==> src/rtl/om_pkg.sv <==
// Shared definitions for the object-memory write path: geometry of the OM,
// watchdog limit, arbiter states and write-source selects.
package om_pkg;

    localparam int OM_DEPTH = 104;
    localparam int ADDR_W   = 7;
    localparam int DATA_W   = 11;
    localparam int TIMEOUT  = 255;
    localparam int CNT_W    = $clog2(TIMEOUT + 1);

    typedef enum logic [1:0] {
        IDLE    = 2'd0,
        DRAIN   = 2'd1,
        GRANT   = 2'd2,
        PLAYING = 2'd3
    } om_state_e;

    typedef enum logic [1:0] {
        SEL_NONE = 2'd0,
        SEL_GL   = 2'd1,
        SEL_NC   = 2'd2
    } om_sel_e;

endpackage

==> src/rtl/om_write_mux.sv <==
// Registered 2:1 write mux in front of the OM RAM. The source is chosen by
// the arbiter; writes landing outside the populated OM range are dropped.
module om_write_mux
    import om_pkg::*;
(
    input  logic              clk,
    input  logic              reset,
    input  om_sel_e           sel,
    input  logic [ADDR_W-1:0] gl_addr,
    input  logic [DATA_W-1:0] gl_data,
    input  logic              gl_wren,
    input  logic [ADDR_W-1:0] nc_addr,
    input  logic [DATA_W-1:0] nc_data,
    input  logic              nc_wren,
    output logic [ADDR_W-1:0] om_addr,
    output logic [DATA_W-1:0] om_data,
    output logic              om_wren
);

    logic [ADDR_W-1:0] addr_p0;
    logic [DATA_W-1:0] data_p0;
    logic              vld_p0;

    logic [ADDR_W-1:0] addr_p1;
    logic [DATA_W-1:0] data_p1;
    logic              vld_p1;

    // Only entries below OM_DEPTH exist in the RAM.
    function automatic logic addr_in_range(input logic [ADDR_W-1:0] addr);
        return addr < ADDR_W'(OM_DEPTH);
    endfunction

    // Stage p0: pick the owning writer; an unselected port drives zeros.
    always_comb begin
        addr_p0 = '0;
        data_p0 = '0;
        vld_p0  = 1'b0;
        case (sel)
            SEL_GL: begin
                addr_p0 = gl_addr;
                data_p0 = gl_data;
                vld_p0  = gl_wren;
            end
            SEL_NC: begin
                addr_p0 = nc_addr;
                data_p0 = nc_data;
                vld_p0  = nc_wren;
            end
            default: begin
                addr_p0 = '0;
                data_p0 = '0;
                vld_p0  = 1'b0;
            end
        endcase
    end

    // Stage p1: register the merged write, gating enables outside the OM.
    // Address/data are cleared on reset too so the RAM port reads all-zero.
    always_ff @(posedge clk) begin
        if (reset) begin
            addr_p1 <= '0;
            data_p1 <= '0;
            vld_p1  <= 1'b0;
        end else begin
            addr_p1 <= addr_p0;
            data_p1 <= data_p0;
            vld_p1  <= vld_p0 && addr_in_range(addr_p0);
        end
    end

    assign om_addr = addr_p1;
    assign om_data = data_p1;
    assign om_wren = vld_p1;

endmodule

==> src/rtl/om_write_arbiter.sv <==
// Owner of the single OM write port. Hands the port to the new-game
// coordinator once game logic has finished its current move, returns it on
// new_game_ready, and aborts a load that stalls for TIMEOUT cycles.
module om_write_arbiter
    import om_pkg::*;
(
    input  logic              clk,
    input  logic              reset,
    input  logic              new_game_request,
    input  logic              resetting,
    input  logic              new_game_ready,
    input  logic [ADDR_W-1:0] nc_addr,
    input  logic [DATA_W-1:0] nc_data,
    input  logic              nc_wren,
    input  logic [ADDR_W-1:0] gl_addr,
    input  logic [DATA_W-1:0] gl_data,
    input  logic              gl_wren,
    input  logic              gl_busy,
    output logic              new_game_in_progress,
    output logic              gl_hold,
    output logic              game_active,
    output logic              load_error,
    output logic [ADDR_W-1:0] om_addr,
    output logic [DATA_W-1:0] om_data,
    output logic              om_wren
);

    om_state_e         state;
    logic [CNT_W-1:0]  grant_cnt;
    om_sel_e           sel;

    // The coordinator's streaming flag carries no arbitration meaning here:
    // its writes are qualified by nc_wren alone.
    logic unused_resetting;
    assign unused_resetting = resetting;

    // Arbiter FSM with watchdog; all status outputs are registered here.
    // grant_cnt counts GRANT cycles already spent, so the abort fires on the
    // TIMEOUT-th GRANT cycle unless new_game_ready arrives in that same cycle.
    always_ff @(posedge clk) begin
        if (reset) begin
            state                <= IDLE;
            grant_cnt            <= '0;
            new_game_in_progress <= 1'b0;
            gl_hold              <= 1'b0;
            game_active          <= 1'b0;
            load_error           <= 1'b0;
        end else begin
            case (state)
                IDLE, PLAYING: begin
                    if (new_game_request) begin
                        state       <= DRAIN;
                        gl_hold     <= 1'b1;
                        game_active <= 1'b0;
                    end
                end
                DRAIN: begin
                    if (!gl_busy) begin
                        state                <= GRANT;
                        new_game_in_progress <= 1'b1;
                        load_error           <= 1'b0;
                        grant_cnt            <= '0;
                    end
                end
                GRANT: begin
                    if (new_game_ready) begin
                        state                <= PLAYING;
                        game_active          <= 1'b1;
                        gl_hold              <= 1'b0;
                        new_game_in_progress <= 1'b0;
                        grant_cnt            <= '0;
                    end else if (grant_cnt == CNT_W'(TIMEOUT - 1)) begin
                        state                <= IDLE;
                        load_error           <= 1'b1;
                        gl_hold              <= 1'b0;
                        new_game_in_progress <= 1'b0;
                        grant_cnt            <= '0;
                    end else begin
                        grant_cnt <= grant_cnt + CNT_W'(1);
                    end
                end
                default: begin
                    state <= IDLE;
                end
            endcase
        end
    end

    // Port ownership follows the current state; DRAIN keeps game logic on
    // the port so a move already in flight can finish its writes.
    always_comb begin
        sel = SEL_GL;
        case (state)
            IDLE:    sel = SEL_NONE;
            GRANT:   sel = SEL_NC;
            default: sel = SEL_GL;
        endcase
    end

    om_write_mux u_mux (
        .clk     (clk),
        .reset   (reset),
        .sel     (sel),
        .gl_addr (gl_addr),
        .gl_data (gl_data),
        .gl_wren (gl_wren),
        .nc_addr (nc_addr),
        .nc_data (nc_data),
        .nc_wren (nc_wren),
        .om_addr (om_addr),
        .om_data (om_data),
        .om_wren (om_wren)
    );

endmodule

==> config.mk <==
export PLATFORM = ihp-sg13g2
export DESIGN_NAME = om_write_arbiter
export DESIGN_NICKNAME = d
export VERILOG_FILES = /design/src/rtl/om_pkg.sv /design/src/rtl/om_write_mux.sv /design/src/rtl/om_write_arbiter.sv
export SDC_FILE = /design/constraint.sdc
export NUM_CORES = 1
export LEC_CHECK = 0
export BUFFER_PORTS_ARGS = -buffer_cell sg13g2_buf_2
export CAP_MARGIN = 20
export CORE_AREA = 22 22 102 105
export DETAILED_ROUTE_END_ITERATION = 10
export DIE_AREA = 0 0 124 127
export PLACE_DENSITY = 0.78
export SYNTH_ARGS = -nofsm -noshare
export SYNTH_HDL_FRONTEND = slang
export SYNTH_SLANG_ARGS = --single-unit
export TNS_END_PERCENT = 30
==> constraint.sdc <==
create_clock -name clk -period 1 [get_ports clk]
set_input_delay 0.1 -clock clk [delete_from_list [all_inputs] [get_ports clk]]
set_output_delay 0.1 -clock clk [all_outputs]
set_load 0.02 [all_outputs]
* After elaboration in Yosys (flattened, before gate mapping)
Cells that the tools add are included.
** Word-level totals
- Register bits after elaboration :: 33
- Output and inout port bits :: 23
- Logic and storage cells :: 60
** Cells by class
- Add/sub/neg operators :: 1
- $lt $le $gt $ge :: 1
- Eq/ne operators :: 12
- Muxes and demuxes :: 26
- Reductions and logical operators :: 11
** Operators with widths (count)
- 8-bit two-way mux :: 3
- 11-bit case mux with 2 select lines :: 1
- 8-bit case mux with 2 select lines :: 1
- 7-bit case mux with 2 select lines :: 1
- 3-bit AND reduction :: 4
- 2-bit inequality test (second input constant) :: 5
- 1-bit case mux with 2 select lines :: 5
- 1-bit two-way mux :: 9
- 8-bit by 1-bit adder with 8-bit output (second input constant) :: 1
- 8-bit == test (second input constant) :: 1
- 2-bit two-way mux :: 4
- 7-bit less-than comparator (second input constant) :: 1
- 2-bit == test (second input constant) :: 3
- 2-bit case mux with 3 select lines :: 1
- 2-bit by 1-bit == test with 1-bit output (second input constant) :: 2
- 2-bit case mux with 2 select lines :: 1
- 4-bit AND reduction :: 1
- 2-bit nonzero test :: 2
- 3-bit inequality test (second input constant) :: 1
- 2-bit zero test :: 1
- 2-bit AND reduction :: 1
- 2-bit OR reduction :: 1
- 1-bit logical AND :: 1

* Depth between registers and ports, before layout
Gate-level depths: netlist of run 1.
- Word-level depth :: 6
- Gate-level depth with buffers :: 6

* Cells and area by module
From an unflattened synthesis of run 1, not the netlist that was laid out.
** Second synthesis, totals
- Cells, all modules :: 159
- Area total of the unflattened synthesis :: 2904.0 um2
** Modules (own cells, without submodules)
- om_write_mux :: times used 1, cells an instance 72, area an instance 1508.9 um2, sequential area each 930.8 um2
- om_write_arbiter :: times used 1, cells an instance 87, area an instance 1395.2 um2, sequential area each 685.8 um2

* Worst setup path after synthesis of run 1
OpenSTA, ideal clock, no wires.
- Kind :: flip-flop to flip-flop
- From :: register grant_cnt[2]
- To :: register grant_cnt[4]
- Library setup time :: 0.125 ns
- Data arrival time :: 0.799 ns
- Setup slack :: 0.076 ns
- Stages on the path, launching flop included :: 6
- Clock period less this slack :: 0.924 ns
- Cells stage by stage :: dfrbpq_1 -> nand3_1 -> or4_1 -> a22oi_1 -> buf_2 -> a21oi_1
** Between the ends
- Cells in the longest elaborated chain, start to end :: 4
- Elaborated cells on any way between the ends :: 5
- Those cells by class :: 1 x add/sub; 1 x eq/ne; 3 x mux
** RTL lines
- start: declaration :: line om_write_arbiter.sv:29 : logic [CNT_W-1:0] grant_cnt;
- start signal: assignment :: line om_write_arbiter.sv:79 : grant_cnt <= grant_cnt + CNT_W'(1);
- 8-bit by 1-bit adder with 8-bit output / 8-bit == test (equally long branches) :: line om_write_arbiter.sv:79, om_write_arbiter.sv:72
- 8-bit two-way mux (*) :: line om_write_arbiter.sv:72 : end else if (grant_cnt == CNT_W'(TIMEOUT - 1)) begin
- 8-bit two-way mux (*) :: line om_write_arbiter.sv:66 : if (new_game_ready) begin
- 8-bit case mux with 2 select lines (*) :: line om_write_arbiter.sv:49 : case (state)
Mark *: on every way between the ends. The rest lies on a longest branch, timed or not.
A chain may end at the register's enable or synchronous reset.

* Worst setup path in the final report of run 1
- From :: register state[1]
- To :: register grant_cnt[7]
** Between the ends
- Cells in the longest elaborated chain, start to end :: 3
- Elaborated cells on any way between the ends :: 6
- Those cells by class :: 3 x eq/ne; 1 x mux; 2 x reduce/logical
** RTL lines
- start: declaration :: line om_write_arbiter.sv:28 : om_state_e state;
- start signal: assignment :: line om_write_arbiter.sv:42 : state <= IDLE;
- start signal: assignment :: line om_write_arbiter.sv:52 : state <= DRAIN;
- start signal: assignment :: line om_write_arbiter.sv:59 : state <= GRANT;
- 2-bit by 1-bit == test with 1-bit output / 2-bit == test (equally long branches) :: line om_write_arbiter.sv:49
- 2-bit inequality test (no source line) / 2-bit nonzero test (equally long branches)
- 2-bit AND reduction (no source line)
Parallel ways exist; a longest one is shown, timed or not.

==> results of run 1 <==
[critical path: cells and delay by family, from the launching register on]
kind	cells	cell delay, ns
AOI/OAI and AO/OA	2	0.18
buffers and inverters	1	0.13
DFF	1	0.20
and+or+nand+nor	2	0.33
[state kept, by name, indices dropped and copies added, names as in the netlist, 2 cells and up]
signal / count
u_mux.om_addr: 7
state: 2
grant_cnt: 8
u_mux.om_data: 11
[synth_stat cells (all sizes together)]
master | count | share of area [%]
nand2b | 2 | 0.66
a22oi | 21 | 8.3
dfrbpq | 33 | 59
or3 | 6 | 2.8
inv | 5 | 0.99
xor2 | 1 | 0.53
o21ai | 12 | 4.0
xnor2 | 1 | 0.53
tiehi | 1 | 0.27
nor4 | 1 | 0.40
or2 | 1 | 0.33
nor2 | 27 | 7.2
nand3 | 4 | 1.3
nand4 | 1 | 0.40
buf | 10 | 3.6
nor2b | 3 | 1.3
nor3 | 4 | 1.3
and2 | 3 | 0.99
a21oi | 11 | 3.6
nand2 | 5 | 1.3
or4 | 2 | 1.1
[metal layers]
| metal | GRT usage (%) | share of wire (%) | vias to the layer above | wire [um] |
|---|---|---|---|---|
| Metal3 | 8.13 | 42 | 23 | 2610 |
| Metal2 | 15.1 | 55 | 594 | 3450 |
| Metal4 | 0 | 2.6 | 0 | 161 |
| Metal1 | - | - | 799 | - |
| Metal5 | 0 | 0 | - | 0 |
[path summary, 6_finish.rpt]
check	cells past startpoint	slack, ns	endpoint
setup reg to reg	5	0.04	grant_cnt[7]$_SDFFE_PP0P_
setup / recovery	5	0.04	grant_cnt[7]$_SDFFE_PP0P_
hold reg to reg	2	0.30	gl_hold$_SDFFE_PP0P_
hold / removal	3	0.06	u_mux.om_data[5]$_SDFF_PP0_
[cell type report]
cell class              instances  area [um2]  share of cell area, %
tie cells                      33         240                   6.19
repair buffers                 96         824                   21.3
flip-flops and latches         33        1620                   41.9
clock buffers                   9         131                   3.38
inverters                       5        27.2                  0.704
multi-input cells             105         987                   25.5
clock inverters                 7        38.1                  0.985
[metrics by stage]
stage / setup TNS (ns) / hold slack, ns / total power, mW / setup slack, ns
floorplan: 0 / 0.213 / 2.08 / 0.0761
global placement: 0 / 0.283 / 2.21 / 0.0333
detailed placement: 0 / 0.284 / 2.22 / 0.00578
CTS: 0 / 0.0509 / 2.89 / 0.0117
global route: -0.0108 / 0.0511 / 2.99 / -0.0104
finish: 0 / 0.0574 / 2.88 / 0.0406
[report_power, final]
part           total (mW)  switching (mW)  internal (mW)
registers            1.89          0.0204           1.87
clock network       0.669           0.319          0.350
logic               0.318           0.176          0.141
total                2.88           0.515           2.36
[logic make-up after synthesis]
family          Yosys count
buf+inv                  15
xor+xnor                  2
compound gates           44
simple gates             59
other cells               1
flops                    33
[what timing repair did]
item	in CTS	in global routing
gates resized for setup	0	3
endpoints found under the setup margin	2	14
pin swaps	0	1
cloned	0	0
endpoints found under the hold margin	0	0
setup buffers	2	3
==> flow_summary.json, run 1 <==
{
  "status": "finished clean",
  "wl_per_cell_um": 21.6,
  "setup_violations": 0,
  "drive_gt1_share_pct": 28.8,
  "grt_pass1_wl_mm": 9.28,
  "startpoint": "state[1]$_SDFFE_PP0P_",
  "die_width_um": 124,
  "critPathSlowestCell": "dfrbpq_2",
  "yosys_warnings": 1,
  "place.gp.congestion": 0.601,
  "p_leak_nw": 169,
  "via_per_inst": 4.92,
  "muxShareOfSynthArea_pct": 0,
  "rsz0062_at_grt": "yes",
  "first_iter_violations": 105,
  "firstDrtPassIters": 4,
  "hold_class": "primary input to register",
  "worst_slew_pin_slew_ns": 0.187,
  "final_cell_mix": "buf_2, tiehi, dfrbpq_1",
  "syn2layout_area_growth_pct": 41.3,
  "finalMaxSlewViolations": 0,
  "yosysSeqAreaShare_pct": 59.1,
  "p_per_area_nw_per_um2": 745,
  "drt-total-wl_mm": 6.22,
  "grt_overflow_total": 0,
  "crit_chain": "nor2b_2, a22oi_1, buf_2, or4_1, a21oi_1",
  "drc": 0,
  "diodes": 0,
  "yosys.area_share.simple_pct": 19.0,
  "rows": 21,
  "antenna_found_initial": 0,
  "fillerInstances": 357,
  "dpl_cell_area_um2": 3660,
  "nWellTaps": 0,
  "finalNonFillerCells": 288,
  "hold_buffers": 0,
  "grt_pass1_vias": 1473,
  "synth_xor_area_share_pct": 1.06,
  "layout_commonest_cell": "buf_2",
  "skew_ns": 0.00308,
  "grt_max_degree": 9,
  "fin_util_pct": 61.1,
  "dpl.cell_count": 267,
  "globalRouteTotalUtil_pct": 5.55,
  "synth_compound_area_share_pct": 16.0,
  "core-area_um2": 6330,
  "max_freq_mhz": 1040,
  "worstPathRequired_ns": 1.10,
  "cts_max_path_buffers": 2,
  "cp_max_fo": 8,
  "dp_hpwl_mm": 5.22,
  "cp.arrival_ns": 1.06,
  "cts.sinks": 33,
  "yosysUniqueCellTypes": 25,
  "num_vias": 1416,
  "irDropWorstVdd_mv": 5.15,
  "postLayoutCellArea_um2": 3870,
  "start_util_pct": 43.3,
  "dieHeight_um": 127,
  "htree_levels": 3,
  "drv_fanout": 0,
  "final_antenna_net_count": 0,
  "end_kind": "register",
  "die_area_um2": 15700,
  "post-route-period-util_pct": 95.9,
  "syn_inst": 154,
  "cp_slowest_stage_delay_ns": 0.20,
  "cts_inserted_buffers": 9,
  "clk_pin_slew_ns": 0.04,
  "ys_seq_elements": 33,
  "synth_comb_area_leader": "simple AND/OR/NAND/NOR gates",
  "cap_violations": 0,
  "r2r-start": "state[1]$_SDFFE_PP0P_",
  "start_kind": "register",
  "slew_headroom_pct": 92.5,
  "crit_type": "register to register",
  "syn_area_per_cell_um2": 17.8,
  "cts_tree": "done",
  "nets": 327,
  "syn_area_um2": 2740,
  "period_needed_ns": 0.959,
  "clk_latency_ns": 0.22,
  "min-delay-start": "nc_data[5]",
  "io_pins": 67,
  "hold_violations": 0,
  "port_buffers": 65,
  "cts_root_buffer": "buf_4"
}
Note: power is estimated with default switching activity, not from simulation.
==> run 2, diff against run 1 <==
--- a/config.mk
+++ b/config.mk
@@ -11,6 +11,7 @@
 export DETAILED_ROUTE_END_ITERATION = 10
 export DIE_AREA = 0 0 124 127
 export PLACE_DENSITY = 0.78
+export REMOVE_ABC_BUFFERS = 1
 export SYNTH_ARGS = -nofsm -noshare
 export SYNTH_HDL_FRONTEND = slang
 export SYNTH_SLANG_ARGS = --single-unit
==> run 2 against run 1 <==
Against the previous run:
- critical endpoint is now grant_cnt[1]$_SDFFE_PP0P_
- final area rose by 1.0%
- clock-buffer cell count did not move
- first-iteration DRC count fell by 8.6%
- largest cell class unchanged
- critical path type unchanged
- sequential power barely moved
==> flow_summary.json, run 2 (synthesized netlist as in run 1, its figures left out) <==
{
  "io_pins": 67,
  "cts_root_buffer": "buf_4",
  "hold_ws_ns": 0.0362,
  "rsz0062_at_grt": "yes",
  "cp_max_fo": 8,
  "diodes": 0,
  "crit_type": "register to register",
  "metal2Wirelength_mm": 3.22,
  "hold_buffers": 0,
  "worst_slew_pin_slew_ns": 0.161,
  "end_kind": "register",
  "dieHeight_um": 127,
  "worstPathRequired_ns": 1.11,
  "slew_headroom_pct": 93.6,
  "fillerInstances": 351,
  "port_buffers": 65,
  "antenna_found_initial": 0,
  "nets": 326,
  "swShare_pct": 17.8,
  "die_area_um2": 15700,
  "period_needed_ns": 0.961,
  "cts_tree": "done",
  "reg2reg_depth": 6,
  "final_cell_mix": "buf_2, tiehi, dfrbpq_1",
  "hold_class": "primary input to register",
  "core-area_um2": 6330,
  "globalRouteTotalUtil_pct": 5.44,
  "min-delay-start": "reset",
  "cts_max_path_buffers": 2,
  "critPathCapture": "grant_cnt[1]$_SDFFE_PP0P_",
  "start_kind": "register",
  "setup_tns_ns": 0,
  "dpl.cell_count": 264,
  "pre_cts_slack_ns": 0.0237,
  "drc": 0,
  "finalMaxSlewViolations": 0,
  "wl_per_cell_um": 21.4,
  "metal4WireLength_um": 102,
  "hold_violations": 0,
  "layout_commonest_cell": "buf_2",
  "startpoint": "grant_cnt[2]$_SDFFE_PP0P_",
  "fin_util_pct": 61.8,
  "via_per_inst": 4.93,
  "htree_levels": 3,
  "p_per_area_nw_per_um2": 738,
  "max_freq_mhz": 1040,
  "rows": 21,
  "p_leak_nw": 169,
  "clk_pin_slew_ns": 0.04,
  "cts.sinks": 33,
  "grt_overflow_total": 0,
  "worst_r2r_endpoint": "grant_cnt[1]$_SDFFE_PP0P_",
  "cap_violations": 0,
  "grt_max_degree": 9,
  "p_sw_mw": 0.513,
  "grt_pass1_vias": 1352,
  "drive_gt1_share_pct": 32.1,
  "drt-total-wl_mm": 6.14,
  "cp.arrival_ns": 1.07,
  "cts_inserted_buffers": 9,
  "num_vias": 1415,
  "post-route-period-util_pct": 96.1,
  "finalNonFillerCells": 287,
  "die_width_um": 124,
  "p_int_mw": 2.37,
  "status": "finished clean",
  "largest_register_ffs": 11,
  "p_comb_share_pct": 11.2,
  "nWellTaps": 0,
  "firstDrtPassIters": 4,
  "start_util_pct": 43.3,
  "grt_pass1_wl_mm": 9.00,
  "dp_hpwl_mm": 5.07,
  "skew_ns": 0.00245,
  "drv_fanout": 0,
  "power_frac_clock_pct": 23.2,
  "place.gp.congestion": 0.586,
  "setup_ws_ns": 0.0394,
  "irDropWorstVdd_mv": 4.73,
  "route.metal3.wl_mm": 2.82,
  "p_seq_share_pct": 65.7,
  "final_antenna_net_count": 0,
  "first_iter_violations": 96,
  "setup_violations": 0,
  "syn2layout_area_growth_pct": 42.8,
  "rrSetupSlack_ns": 0.04,
  "r2r-start": "grant_cnt[2]$_SDFFE_PP0P_",
  "clk_latency_ns": 0.22
}
run 2: cell types whose count changed in the layout (fill, tap and decap cells not counted), sizes merged:
cell,change
buf,-1
run 2: what timing repair did:
action,4_1_cts,5_1_grt
setup buffers,0,8
gates resized for setup,0,13
endpoints found under the setup margin,0,22
run 2: final cells by class:
class / instances / area, um2 / share of cell area, %
tie cells: 33 / 240 / 6.13
clock inverters: 7 / 38.1 / 0.975
repair buffers: 95 / 836 / 21.4
flip-flops and latches: 33 / 1620 / 41.5
clock buffers: 9 / 131 / 3.34
inverters: 5 / 27.2 / 0.697
multi-input cells: 105 / 1010 / 25.9
run 2: worst max-delay path, stage by stage, from the launching register on:
cell and delay (ns):
dfrbpq_2 0.19, nand3_1 0.10, buf_2 0.10, or4_1 0.19, a22oi_1 0.11, buf_8 0.12
nor2_1 0.04
run 2: how the worst min path moves through the flow:
stage / endpoint / depth (start not counted)
finish: load_error$_SDFFE_PP0P_ / 2
global route: load_error$_SDFFE_PP0P_ / 2
CTS: load_error$_SDFFE_PP0P_ / 2
detailed placement: load_error$_SDFFE_PP0P_ / 2
global placement: load_error$_SDFFE_PP0P_ / 2
floorplan: game_active$_SDFFE_PP0P_ / 1
run 2: power by group through the flow:
stage / Combinational (mW) / Clock, mW / Sequential [mW]
2_1_floorplan: 0.102 / 0 / 1.95
3_3_place_gp: 0.305 / 0 / 1.91
3_5_place_dp: 0.312 / 0 / 1.91
4_1_cts: 0.313 / 0.692 / 1.89
5_1_grt: 0.354 / 0.752 / 1.89
6_report: 0.322 / 0.668 / 1.89
run 2: stage by stage:
stage	total power, mW	cell area (um2)
floorplan	2.05	2870
global placement	2.21	3650
detailed placement	2.22	3650
CTS	2.89	3820
global route	3.00	3910
finish	2.88	3910
run 2: metal layers:
| metal | global-route usage [%] | up-vias | share of wire (%) |
|---|---|---|---|
| Metal1 | - | 796 | - |
| Metal2 | 14.1 | 598 | 52 |
| Metal3 | 8.44 | 21 | 46 |
| Metal4 | 0 | 0 | 1.7 |
| Metal5 | 0 | - | 0 |
